$ cat src/rtl/adder_pkg.sv
// adder_pkg
//   Shared definitions for the 8-bit adder datapath and its checking-side
//   result decoder: operand width, FSM state encoding and counter width.
package adder_pkg;

  localparam int ADD_WIDTH = 8;

  localparam logic [1:0] ST_IDLE = 2'd0;
  localparam logic [1:0] ST_RUN  = 2'd1;
  localparam logic [1:0] ST_DONE = 2'd2;

  // Bit counter must reach ADD_WIDTH (the sum carries one extra bit).
  localparam int ADD_CNT_W = $clog2(ADD_WIDTH + 1);

  typedef enum logic [1:0] {
    IDLE = ST_IDLE,
    RUN  = ST_RUN,
    DONE = ST_DONE
  } state_t;

endpackage

$ cat src/rtl/adder_result_decoder_fsub.sv
// full_subtractor_bit
//   Single-bit subtractor cell: d = x - y - bin, with borrow out.
// Ports:
//   x    in  minuend bit
//   y    in  subtrahend bit
//   bin  in  borrow in
//   d    out difference bit
//   bout out borrow out
module full_subtractor_bit (
  input  logic x,
  input  logic y,
  input  logic bin,
  output logic d,
  output logic bout
);

  assign d    = x ^ y ^ bin;
  assign bout = (~x & y) | (~(x ^ y) & bin);

endmodule

$ cat src/rtl/adder_result_decoder.sv
// adder_result_decoder
//   Recovers operand a from a captured adder sum and the known operand b
//   (a = sum - b), one bit per clock LSB first through a single subtractor
//   cell. Flags sums no WIDTH-bit a could have produced.
// Ports:
//   clk    in  system clock, rising edge
//   rst    in  synchronous active-high reset
//   start  in  request pulse, sampled only while idle
//   sum    in  [WIDTH:0]   adder result, captured on accepted start
//   b      in  [WIDTH-1:0] known operand, captured on accepted start
//   busy   out high while an operation is running or completing
//   done   out one-cycle pulse when a/err are updated
//   a      out [WIDTH-1:0] recovered operand, held until next done
//   err    out set when sum < b or sum - b does not fit in WIDTH bits
import adder_pkg::*;

module adder_result_decoder #(
  parameter int WIDTH = ADD_WIDTH
) (
  input  logic             clk,
  input  logic             rst,
  input  logic             start,
  input  logic [WIDTH:0]   sum,
  input  logic [WIDTH-1:0] b,
  output logic             busy,
  output logic             done,
  output logic [WIDTH-1:0] a,
  output logic             err
);

  localparam int CNT_W = $clog2(WIDTH + 1);
  localparam logic [CNT_W-1:0] LAST_BIT = CNT_W'(WIDTH);

  state_t state, state_next;

  logic [CNT_W-1:0] cnt;
  logic [WIDTH:0]   sum_r;
  logic [WIDTH:0]   b_r;
  logic             borrow;
  logic [WIDTH-1:0] diff_r;

  logic d_bit;
  logic borrow_next;
  logic last;

  // Operands are shifted right each RUN cycle, so bit k is always at [0].
  full_subtractor_bit u_fsub (
    .x    (sum_r[0]),
    .y    (b_r[0]),
    .bin  (borrow),
    .d    (d_bit),
    .bout (borrow_next)
  );

  assign last = (cnt == LAST_BIT);

  always_ff @(posedge clk) begin
    if (rst) begin
      state <= IDLE;
    end else begin
      state <= state_next;
    end
  end

  always_comb begin
    state_next = state;
    busy       = 1'b0;
    done       = 1'b0;
    case (state)
      IDLE: begin
        if (start) begin
          state_next = RUN;
        end
      end
      RUN: begin
        busy = 1'b1;
        if (last) begin
          state_next = DONE;
        end
      end
      DONE: begin
        busy       = 1'b1;
        done       = 1'b1;
        state_next = IDLE;
      end
      default: begin
        state_next = IDLE;
      end
    endcase
  end

  always_ff @(posedge clk) begin
    if (rst) begin
      cnt    <= '0;
      sum_r  <= '0;
      b_r    <= '0;
      borrow <= 1'b0;
      diff_r <= '0;
      a      <= '0;
      err    <= 1'b0;
    end else begin
      case (state)
        IDLE: begin
          if (start) begin
            sum_r  <= sum;
            b_r    <= {1'b0, b};
            borrow <= 1'b0;
            cnt    <= '0;
          end
        end
        RUN: begin
          sum_r  <= sum_r >> 1;
          b_r    <= b_r >> 1;
          borrow <= borrow_next;
          diff_r <= {d_bit, diff_r[WIDTH-1:1]};
          cnt    <= cnt + 1'b1;
          // On the final bit, diff_r already holds the low WIDTH difference
          // bits; d_bit is difference bit WIDTH and borrow_next the borrow out.
          if (last) begin
            a   <= diff_r;
            err <= borrow_next | d_bit;
          end
        end
        default: begin
        end
      endcase
    end
  end

endmodule

$ cat config.mk
export PLATFORM = ihp-sg13g2
export DESIGN_NAME = adder_result_decoder
export DESIGN_NICKNAME = d
export VERILOG_FILES = /design/src/rtl/adder_pkg.sv /design/src/rtl/adder_result_decoder_fsub.sv /design/src/rtl/adder_result_decoder.sv
export SDC_FILE = /design/constraint.sdc
export NUM_CORES = 1
export LEC_CHECK = 0
export ABC_AREA = 1
export BUFFER_PORTS_ARGS = -buffer_cell sg13g2_buf_1
export CAP_MARGIN = 20
export CORE_MARGIN = 20
export CORE_UTILIZATION = 35
export CTS_BUF_LIST = sg13g2_buf_4 sg13g2_buf_8
export CTS_CLUSTER_SIZE = 7
export DETAILED_ROUTE_END_ITERATION = 12
export SKIP_LAST_GASP = 1
export SLEW_MARGIN = 25
export SYNTH_ARGS = -nofsm -noshare
export SYNTH_HDL_FRONTEND = slang
export SYNTH_HIERARCHICAL = 1
export SYNTH_SLANG_ARGS = --single-unit
$ cat constraint.sdc
create_clock -name clk -period 1.1 [get_ports clk]
set_input_delay 0.22 -clock clk [delete_from_list [all_inputs] [get_ports clk]]
set_output_delay 0.22 -clock clk [all_outputs]
set_load 0.02 [all_outputs]
$ cat ihp-sg13g2_excerpts/config.mk
# Some lines of ihp-sg13g2/config.mk
# A value set with ?= is a default, which the design's own settings replace.
export DONT_USE_CELLS += \
sg13g2_lgcp_1 \
sg13g2_sighold \
sg13g2_slgcp_1 \
sg13g2_dfrbp_2
export IO_PLACER_V ?= Metal2
export IO_PLACER_H ?= Metal3
export MIN_ROUTING_LAYER    ?= Metal2
export MAX_ROUTING_LAYER    ?= Metal5
$ cat ihp-sg13g2_excerpts/tech.lef
# Some lines of ihp-sg13g2/lef/sg13g2_tech.lef
LAYER Metal1
  TYPE ROUTING ;
  DIRECTION HORIZONTAL ;
  PITCH 0.42 ;
  WIDTH 0.16 ;
END Metal1
LAYER Metal2
  TYPE ROUTING ;
  DIRECTION VERTICAL ;
  PITCH 0.48 ;
  WIDTH 0.20 ;
END Metal2
LAYER Metal3
  TYPE ROUTING ;
  DIRECTION HORIZONTAL ;
  PITCH 0.42 ;
  WIDTH 0.20 ;
END Metal3
LAYER Metal4
  TYPE ROUTING ;
  DIRECTION VERTICAL ;
  PITCH 0.48 ;
  WIDTH 0.20 ;
END Metal4
LAYER Metal5
  TYPE ROUTING ;
  DIRECTION HORIZONTAL ;
  PITCH 0.42 ;
  WIDTH 0.20 ;
END Metal5
# Some lines of ihp-sg13g2/lef/sg13g2_stdcell.lef
SITE CoreSite
  CLASS CORE ;
  SIZE 0.48 BY 3.78 ;
END CoreSite
$ cat ihp-sg13g2_excerpts/setRC.tcl
# Some lines of ihp-sg13g2/setRC.tcl
# kohm/um and pF/um, for estimates until the routed wires are extracted.
set_layer_rc -layer Metal2 -resistance 2.53519E-03 -capacitance 1.69121E-04
set_layer_rc -layer Metal3 -resistance 1.54329E-03 -capacitance 1.82832E-04
set_layer_rc -layer Metal4 -resistance 6.31424E-04 -capacitance 1.66454E-04
set_layer_rc -layer Metal5 -resistance 6.84051E-04 -capacitance 8.57431E-05
set_wire_rc -signal -resistance 2.07259E-03 -capacitance 1.73072E-04
set_wire_rc -clock -resistance 2.48603E-03 -capacitance 1.44812E-04
$ cat ihp-sg13g2_excerpts/cells.lib
/* An excerpt, not the whole library; the values are those that the flow read. Cells: for some kinds
   of gate, the type with the most instances after synthesis. Some cells of the worst setup path
   after synthesis are included. Delay tables are given for some arcs of that path, cut to the rows
   and columns near its slews and loads. Everything else is left out. */
/* ihp-sg13g2/lib/sg13g2_stdcell_typ_1p20V_25C.lib */
library (sg13g2_stdcell_typ_1p20V_25C) {
  delay_model : table_lookup;
  capacitive_load_unit (1,pf);
  leakage_power_unit : "1pW";
  time_unit : "1ns";
  voltage_unit : "1V";
  nom_temperature : 25;
  nom_voltage : 1.2;
  operating_conditions (sg13g2_stdcell_typ_1p20V_25C) {
    process : 1;
    temperature : 25;
    voltage : 1.2;
  }
  lu_table_template (TIMING_DELAY_7x7ds1) {
    variable_1 : input_net_transition;
    variable_2 : total_output_net_capacitance;
  }
  cell (sg13g2_buf_1) {
    area : 7.2576;
    pin (X) {
      direction : "output";
      function : "A";
      timing () {
        related_pin : "A";
        timing_sense : positive_unate;
        timing_type : combinational;
        cell_rise (TIMING_DELAY_7x7ds1) {
          index_1 ("0.0186, 0.0966, 0.174");
          index_2 ("0.001, 0.0234, 0.039");
          values ( \
            "0.0497009, 0.115315, 0.158891", \
            "0.0829743, 0.149228, 0.192875", \
            "0.103788, 0.170779, 0.214343" \
          );
        }
      }
    }
    pin (A) {
      direction : "input";
      capacitance : 0.00226339;
      rise_capacitance : 0.00229273;
      fall_capacitance : 0.00223405;
    }
  }
  cell (sg13g2_dfrbpq_1) {
    area : 48.9888;
    cell_leakage_power : 510.516;
    pin (Q) {
      direction : "output";
      function : "IQ";
      timing () {
        related_pin : "CLK";
        timing_sense : non_unate;
        timing_type : rising_edge;
        cell_rise (TIMING_DELAY_7x7ds1) {
          index_1 ("0.0186, 0.0966");
          index_2 ("0.001, 0.0234");
          values ( \
            "0.156312, 0.221556", \
            "0.193883, 0.259702" \
          );
        }
      }
    }
    pin (CLK) {
      direction : "input";
      capacitance : 0.00276968;
      rise_capacitance : 0.00296935;
      fall_capacitance : 0.00253673;
    }
    pin (D) {
      direction : "input";
      capacitance : 0.00141962;
      rise_capacitance : 0.00140953;
      fall_capacitance : 0.00142972;
    }
    pin (RESET_B) {
      direction : "input";
      capacitance : 0.00508666;
      rise_capacitance : 0.00509659;
      fall_capacitance : 0.00507838;
    }
    ff (IQ,IQN) {
      clear : "RESET_B'";
      clocked_on : "CLK";
      next_state : "D";
    }
  }
  cell (sg13g2_inv_2) {
    area : 7.2576;
    pin (Y) {
      direction : "output";
      function : "!(A)";
      timing () {
        related_pin : "A";
        timing_sense : negative_unate;
        timing_type : combinational;
        cell_fall (TIMING_DELAY_7x7ds1) {
          index_1 ("0.0186, 0.0966, 0.174");
          index_2 ("0.001, 0.0468");
          values ( \
            "0.0173028, 0.0716669", \
            "0.0342181, 0.117249", \
            "0.0429622, 0.15119" \
          );
        }
      }
    }
    pin (A) {
      direction : "input";
      capacitance : 0.00567488;
      rise_capacitance : 0.0057764;
      fall_capacitance : 0.00557335;
    }
  }
  cell (sg13g2_nand2_1) {
    area : 7.2576;
    cell_leakage_power : 81.2456;
    pin (Y) {
      direction : "output";
      function : "!(A*B)";
    }
    pin (A) {
      direction : "input";
      capacitance : 0.00288593;
      rise_capacitance : 0.00292764;
      fall_capacitance : 0.00284422;
    }
    pin (B) {
      direction : "input";
      capacitance : 0.00297812;
      rise_capacitance : 0.00309603;
      fall_capacitance : 0.0028602;
    }
  }
  cell (sg13g2_nand2_2) {
    area : 10.8864;
    pin (Y) {
      direction : "output";
      function : "!(A*B)";
      timing () {
        related_pin : "A";
        timing_sense : negative_unate;
        timing_type : combinational;
        cell_rise (TIMING_DELAY_7x7ds1) {
          index_1 ("0.0186, 0.0966");
          index_2 ("0.001, 0.0468");
          values ( \
            "0.0204448, 0.0866931", \
            "0.0389719, 0.129352" \
          );
        }
      }
    }
    pin (A) {
      direction : "input";
      capacitance : 0.00559162;
      rise_capacitance : 0.00568422;
      fall_capacitance : 0.00549903;
    }
    pin (B) {
      direction : "input";
      capacitance : 0.00571313;
      rise_capacitance : 0.00595231;
      fall_capacitance : 0.00547395;
    }
  }
  cell (sg13g2_nand2b_1) {
    area : 9.072;
    pin (Y) {
      direction : "output";
      function : "!(!A_N*B)";
      timing () {
        related_pin : "B";
        timing_sense : negative_unate;
        timing_type : combinational;
        cell_fall (TIMING_DELAY_7x7ds1) {
          index_1 ("0.0186, 0.0966, 0.174");
          index_2 ("0.001, 0.0234");
          values ( \
            "0.0378554, 0.132506", \
            "0.0611691, 0.167966", \
            "0.0754259, 0.198831" \
          );
        }
      }
    }
    pin (A_N) {
      direction : "input";
      capacitance : 0.00224218;
      rise_capacitance : 0.0022721;
      fall_capacitance : 0.00221226;
    }
    pin (B) {
      direction : "input";
      capacitance : 0.00302537;
      rise_capacitance : 0.00314371;
      fall_capacitance : 0.00290704;
    }
  }
  cell (sg13g2_nor2b_1) {
    area : 9.072;
    cell_leakage_power : 130.258;
    pin (Y) {
      direction : "output";
      function : "!(A+!B_N)";
    }
    pin (A) {
      direction : "input";
      capacitance : 0.00292348;
      rise_capacitance : 0.00299738;
      fall_capacitance : 0.00284958;
    }
    pin (B_N) {
      direction : "input";
      capacitance : 0.00226593;
      rise_capacitance : 0.00229613;
      fall_capacitance : 0.00223574;
    }
  }
  cell (sg13g2_o21ai_1) {
    area : 9.072;
    cell_leakage_power : 126.64;
    pin (Y) {
      direction : "output";
      function : "!((A1+A2)*B1)";
    }
    pin (A1) {
      direction : "input";
      capacitance : 0.00337155;
      rise_capacitance : 0.00346418;
      fall_capacitance : 0.00327892;
    }
    pin (A2) {
      direction : "input";
      capacitance : 0.0033406;
      rise_capacitance : 0.00352754;
      fall_capacitance : 0.00315366;
    }
    pin (B1) {
      direction : "input";
      capacitance : 0.00320963;
      rise_capacitance : 0.00329962;
      fall_capacitance : 0.00311964;
    }
  }
}
Word-level counts from Yosys, hierarchy flattened:

Index checks and enable logic that the tools add are counted.

* memory bits (read-only): 0
* output and inout port bits: 11
* memories: 0
* register bits: 42
* RAM bits: 0
* latch bits: 0

* divide/modulo/power cells: 0
* add/sub/neg operators: 1
* multiply operators: 0
* reduce and logical (&&, ||, !) cells: 6
* order comparisons: 0
* shift-type cells: 0
* eq/ne operators: 5
* multiplexer cells: 13
* bitwise gates (word level): 8

Operators with widths (count)
* case mux 9 bit (2 select lines): 2
* 2-to-1 mux 9 bit: 2
* case mux 4 bit (2 select lines): 1
* AND reduction 2 bit: 3
* adder 4 x 1 -> 4 bit, second input constant: 1
* == test 4 bit, second input constant: 1
* 2-to-1 mux 2 bit: 2
* 2-to-1 mux 4 bit: 1
* != test 2 bit, second input constant: 2
* case mux 2 bit (2 select lines): 1
* 2-to-1 mux 1 bit: 3
* AND 1 bit: 2
* == test 2 x 1 -> 1 bit, second input constant: 1
* == test 2 bit, second input constant: 1
* logical NOT 2 bit: 1
* inverter 1 bit: 2
* OR 1 bit: 2
* case mux 1 bit (2 select lines): 1
* nonzero test 2 bit: 1
* OR reduction 2 bit: 1
* XOR 1 bit: 2

Logic depth before layout (Yosys ltp):

* depth in word-level cells: 5
* gate-level depth with buffers: 8

Modules after synthesis:

Netlist, hierarchy kept.

By module, submodules not included
* adder_result_decoder: cells each 239, area an instance 3719.5 µm², times used 1, sequential area each 2008.5 µm²
* full_subtractor_bit: cells each 11, area an instance 88.9 µm², times used 1, sequential area each 0.0 µm²

Least setup slack after synthesis:

Ideal clock, no wire load.

* path type: register to output
* start: register state[1]
* end: output busy
* path slack: 272 ps
* buffers on the path: 1
* arrival: 608 ps
* cell stages (with the launch flop): 5
* path through: dfrbpq_1 inv_2 nand2_2 buf_1 nand2b_1

* cells in the longest elaborated chain, start to end: 3
* elaborated cells between the ends (all ways): 4
* classes of those cells: eq/ne: 2; mux: 1; reduce/logical: 1

Ends and longest elaborated chain
* start: declaration: line adder_result_decoder.sv:34 `state_t state, state_next;`
* start signal: assignment: line adder_result_decoder.sv:61 `state <= state_next;`
* == test 2 x 1 -> 1 bit / == test 2 bit (equally long branches): line adder_result_decoder.sv:69 `case (state)`
* OR reduction 2 bit (no line) *
* 2-to-1 mux 1 bit *: line adder_result_decoder.sv:69
* end: declaration: line adder_result_decoder.sv:25 `output logic busy,`

Every way passes the cells marked *; elsewhere a longest branch is shown, timed or not.

Worst setup path in the final report:

Ends and elaborated chain as after synthesis.

Cells and area after synthesis, for the excerpt's cell types:

Cells by type
* nand2_1: count 58, area of all instances 420.9 µm²
* dfrbpq_1: count 41, area of all instances 2008.5 µm²
* o21ai_1: count 25, area of all instances 226.8 µm²
* nor2b_1: count 24, area of all instances 217.7 µm²
* nand2b_1: count 10, area of all instances 90.7 µm²
* nand2_2: count 5, area of all instances 54.4 µm²
* inv_2: count 4, area of all instances 29.0 µm²
* buf_1: count 3, area of all instances 21.8 µm²
* types not in the excerpt (11): count 80, area of all instances 738.4 µm²
* all cells: count 250, area of all instances 3808.4 µm²

Slew, load and delay along the worst setup path after synthesis:

Ideal clock, no wire load.

* path type: register to output
* clock arrival at the launching flip-flop: 0.0000 ns

Arc by arc
* dfrbpq_1: pins CLK -> Q, edge in and out rise -> rise, slew at the input 0.0000 ns, output load 0.0115 pF, cell delay 0.1780 ns
* inv_2: pins A -> Y, edge in and out rise -> fall, slew at the input 0.0576 ns, output load 0.0143 pF, cell delay 0.0457 ns
* nand2_2: pins A -> Y, edge in and out fall -> rise, slew at the input 0.0342 ns, output load 0.0233 pF, cell delay 0.0588 ns
* buf_1: pins A -> X, edge in and out rise -> rise, slew at the input 0.0683 ns, output load 0.0314 pF, cell delay 0.1594 ns
* nand2b_1: pins B -> Y, edge in and out rise -> fall, slew at the input 0.1362 ns, output load 0.0200 pF, cell delay 0.1663 ns

* arrival: 0.6081 ns
* data required time: 0.8800 ns
* path slack: 0.2719 ns

==> results.toml <==
[outcome]
status = "finished, final reports clean"

[clock_tree]
htreeDepth = 3
cts_buffers = 9
root_buffer = "buf_4"
path_clk_slew_ps = 50
max-clock-path-buffers = 2
cts_tree = "done"
clock_latency_ps = 230
cts_hold_buf = 0
cts_sinks = 41

[timing]
min_period_ps = 1020
drv_fanout = 0
min_period_over_period_pct = 92.7
tns_ps = 0
maxSlewHeadroom_pct = 89.4
max_freq_mhz = 980
tightest_slew_ps = 265
setup_viol = 0
rsz0062_at_grt = "false"
fin_worst_skew_ps = 5.73
hold_viol = 0
report.final.slew_viol_count = 0
whs_ps = 167

[final_layout]
final_util_pct = 44.5
layout_commonest_cell = "nand2_1"
multi_input_area_sq_um = 1490
fillers = 648
register_area_sq_um = 2010
layout_common_cells = "nand2_1 (58), buf_1 (48), tiehi (41)"
drive_gt1_share_pct = 8.62
final_cells = 348
n_antenna_cell = 0
syn_to_final_growth_pct = 19.1
fin_nets = 363

[routing]
routed_wl_um = 6340
post-route-drc-count = 0
drt_iter0_markers = 104
wl_metal2_um = 3380
metal3_length_um = 2890
dr_wl_metal4_um = 71
wl_per_cell_um = 18.2
via_per_inst = 4.99
ant_nets = 0
vias = 1737
drt_pass1_iterations = 4

[pwr]
p_switching_uw = 541
pwr-share-comb_pct = 8.2
power.leakage_nw = 366
seqPwrFrac_pct = 69.5
cellPowerDensity_nw_per_um2 = 677
peakVddDrop_mv = 7.06
switching_share_pct = 17.6
p_clk_share_pct = 22.3
power.internal_mw = 2.53

[floorplan]
die_area_sq_um = 20800
initial_core_util_pct = 37.4
die_h_um = 144
taps = 0
io_pins = 31
fp-row-count = 26
die_width_um = 144
core_sq_um = 10200

[worst_setup_path]
cp-start-kind = "flip-flop"
r2r-end = "sum_r[4]"
cp.required_ps = 880
rr_worst_depth = 7
crit_fanout = 8
cp.arrival_ps = 800
startpoint = "state[1]"
endpoint_kind = "output port"
r2r_start = "state[1]"
critical_path_class = "reg2out"
rrSetupSlack_ps = 100

[hold_path]
hold_path.class = "in2reg"
hold_depth = 3
min_to = "b_r[7]"
hp-start = "b[7]"

[global_routing]
grt.total_usage_pct = 4.40
grt_pass1_wl_um = 10400
gr-total-overflow = 0
grt_max_degree = 9
antenna_found_initial = 0
grt_pass1_vias = 1811

[placed_design]
finalWeightedCongestion = 0.511
dp.cells = 331
io_buffers = 30
post-dp-hpwl_um = 4860

[synth]
synth_area_per_cell_sq_um = 15.2
syn_area_sq_um = 3810
yosysWarnings = 4
yosys_register_bits = 41
ys_seq_area_share_pct = 52.7
synth_cell_types = 19
netlist_instances = 250

[flow_run]
maxCapViolCount = 0
-- power by group through the flow --
stage | clock, mW | sequential, mW | combinational (mW)
after floorplan | 0 | 2.15 | 0.197
after detailed placement | 0 | 2.16 | 0.249
after global routing | 0.774 | 2.14 | 0.287
final | 0.686 | 2.13 | 0.252
after global placement | 0 | 2.16 | 0.245
after CTS | 0.713 | 2.13 | 0.251
-- metrics by stage --
stage / area, sq um / setup WS [ps] / total power [mW]
after detailed placement: 4350 / 122 / 2.41
final: 4540 / 79.8 / 3.07
after floorplan: 4100 / 272 / 2.35
after global routing: 4540 / 3.05 / 3.20
after CTS: 4530 / 20.8 / 3.10
after global placement: 4350 / 143 / 2.40
-- cell type report --
cell class | count | share of cell area (%)
Clock inverter | 7 | 0.840
Multi-Input combinational cell | 175 | 32.8
Tie cell | 41 | 6.56
Clock buffer | 9 | 2.88
Timing Repair Buffer | 56 | 10.2
Inverter | 19 | 2.44
Sequential cell | 41 | 44.4
-- how the worst max path moves through the flow --
stage                           to  slack, ps  depth (start not counted)
after CTS                     busy         20                          5
after floorplan               busy        270                          4
final                         busy         80                          5
after global routing        b_r[5]          3                          7
after global placement    sum_r[4]        140                          6
after detailed placement  sum_r[3]        120                          7
-- metal layers --
| metal | GRT usage (%) | up-vias | share of wire, % |
|---|---|---|---|
| Metal1 | - | 981 | - |
| Metal2 | 10.8 | 741 | 53 |
| Metal3 | 7.25 | 15 | 46 |
| Metal4 | 0 | 0 | 1.1 |
| Metal5 | 0 | - | 0 |
-- what timing repair did --
item | in CTS | in global routing
hold endpoints to repair | 0 | 0
pin swaps | 1 | 0
gates cloned | 0 | 0
endpoints found under the setup margin | 1 | 8
resized for setup | 0 | 3
setup buffers | 1 | 0
-- sequential cells by signal, summed over array words and instances (netlist names) --
signal / count
sum_r: 9
diff_r: 8
state: 2
a: 8
cnt: 4
borrow: 1
err: 1
b_r: 8
-- logic make-up (layout without fill, tap and decap cells) --
family | after synthesis | after routing | share of synthesized area [%]
flip-flops | 41 | 41 | 52.7
AO/OA/AOI/OAI | 42 | 42 | 10.1
other | 1 | 41 | 0.191
AND/OR/NAND/NOR | 133 | 133 | 29.0
buffers and inverters | 33 | 91 | 8.05
-- critical path, cell delays in order (launching register included) --
cell      delay, ps
dfrbpq_2        210
inv_2            50
nand2_2          40
buf_4           110
nand2b_1         60
buf_2           100
-- Yosys cell counts --
cell | n | area share, %
nand4_1 | 1 | 0.29
dfrbpq_1 | 41 | 53
buf_8 | 4 | 2.5
nor2_1 | 7 | 1.3
nor2b_1 | 24 | 5.7
inv_1 | 15 | 2.1
a21oi_1 | 16 | 3.8
buf_1 | 3 | 0.57
tiehi | 1 | 0.19
nand2_2 | 5 | 1.4
nor2_2 | 2 | 0.57
nand3_1 | 26 | 6.2
inv_2 | 4 | 0.76
buf_4 | 3 | 1.1
a22oi_1 | 1 | 0.28
nand2b_1 | 10 | 2.4
nand2_1 | 58 | 11
o21ai_1 | 25 | 6.0
buf_2 | 4 | 0.95
Note: power is estimated with default switching activity, not from simulation.
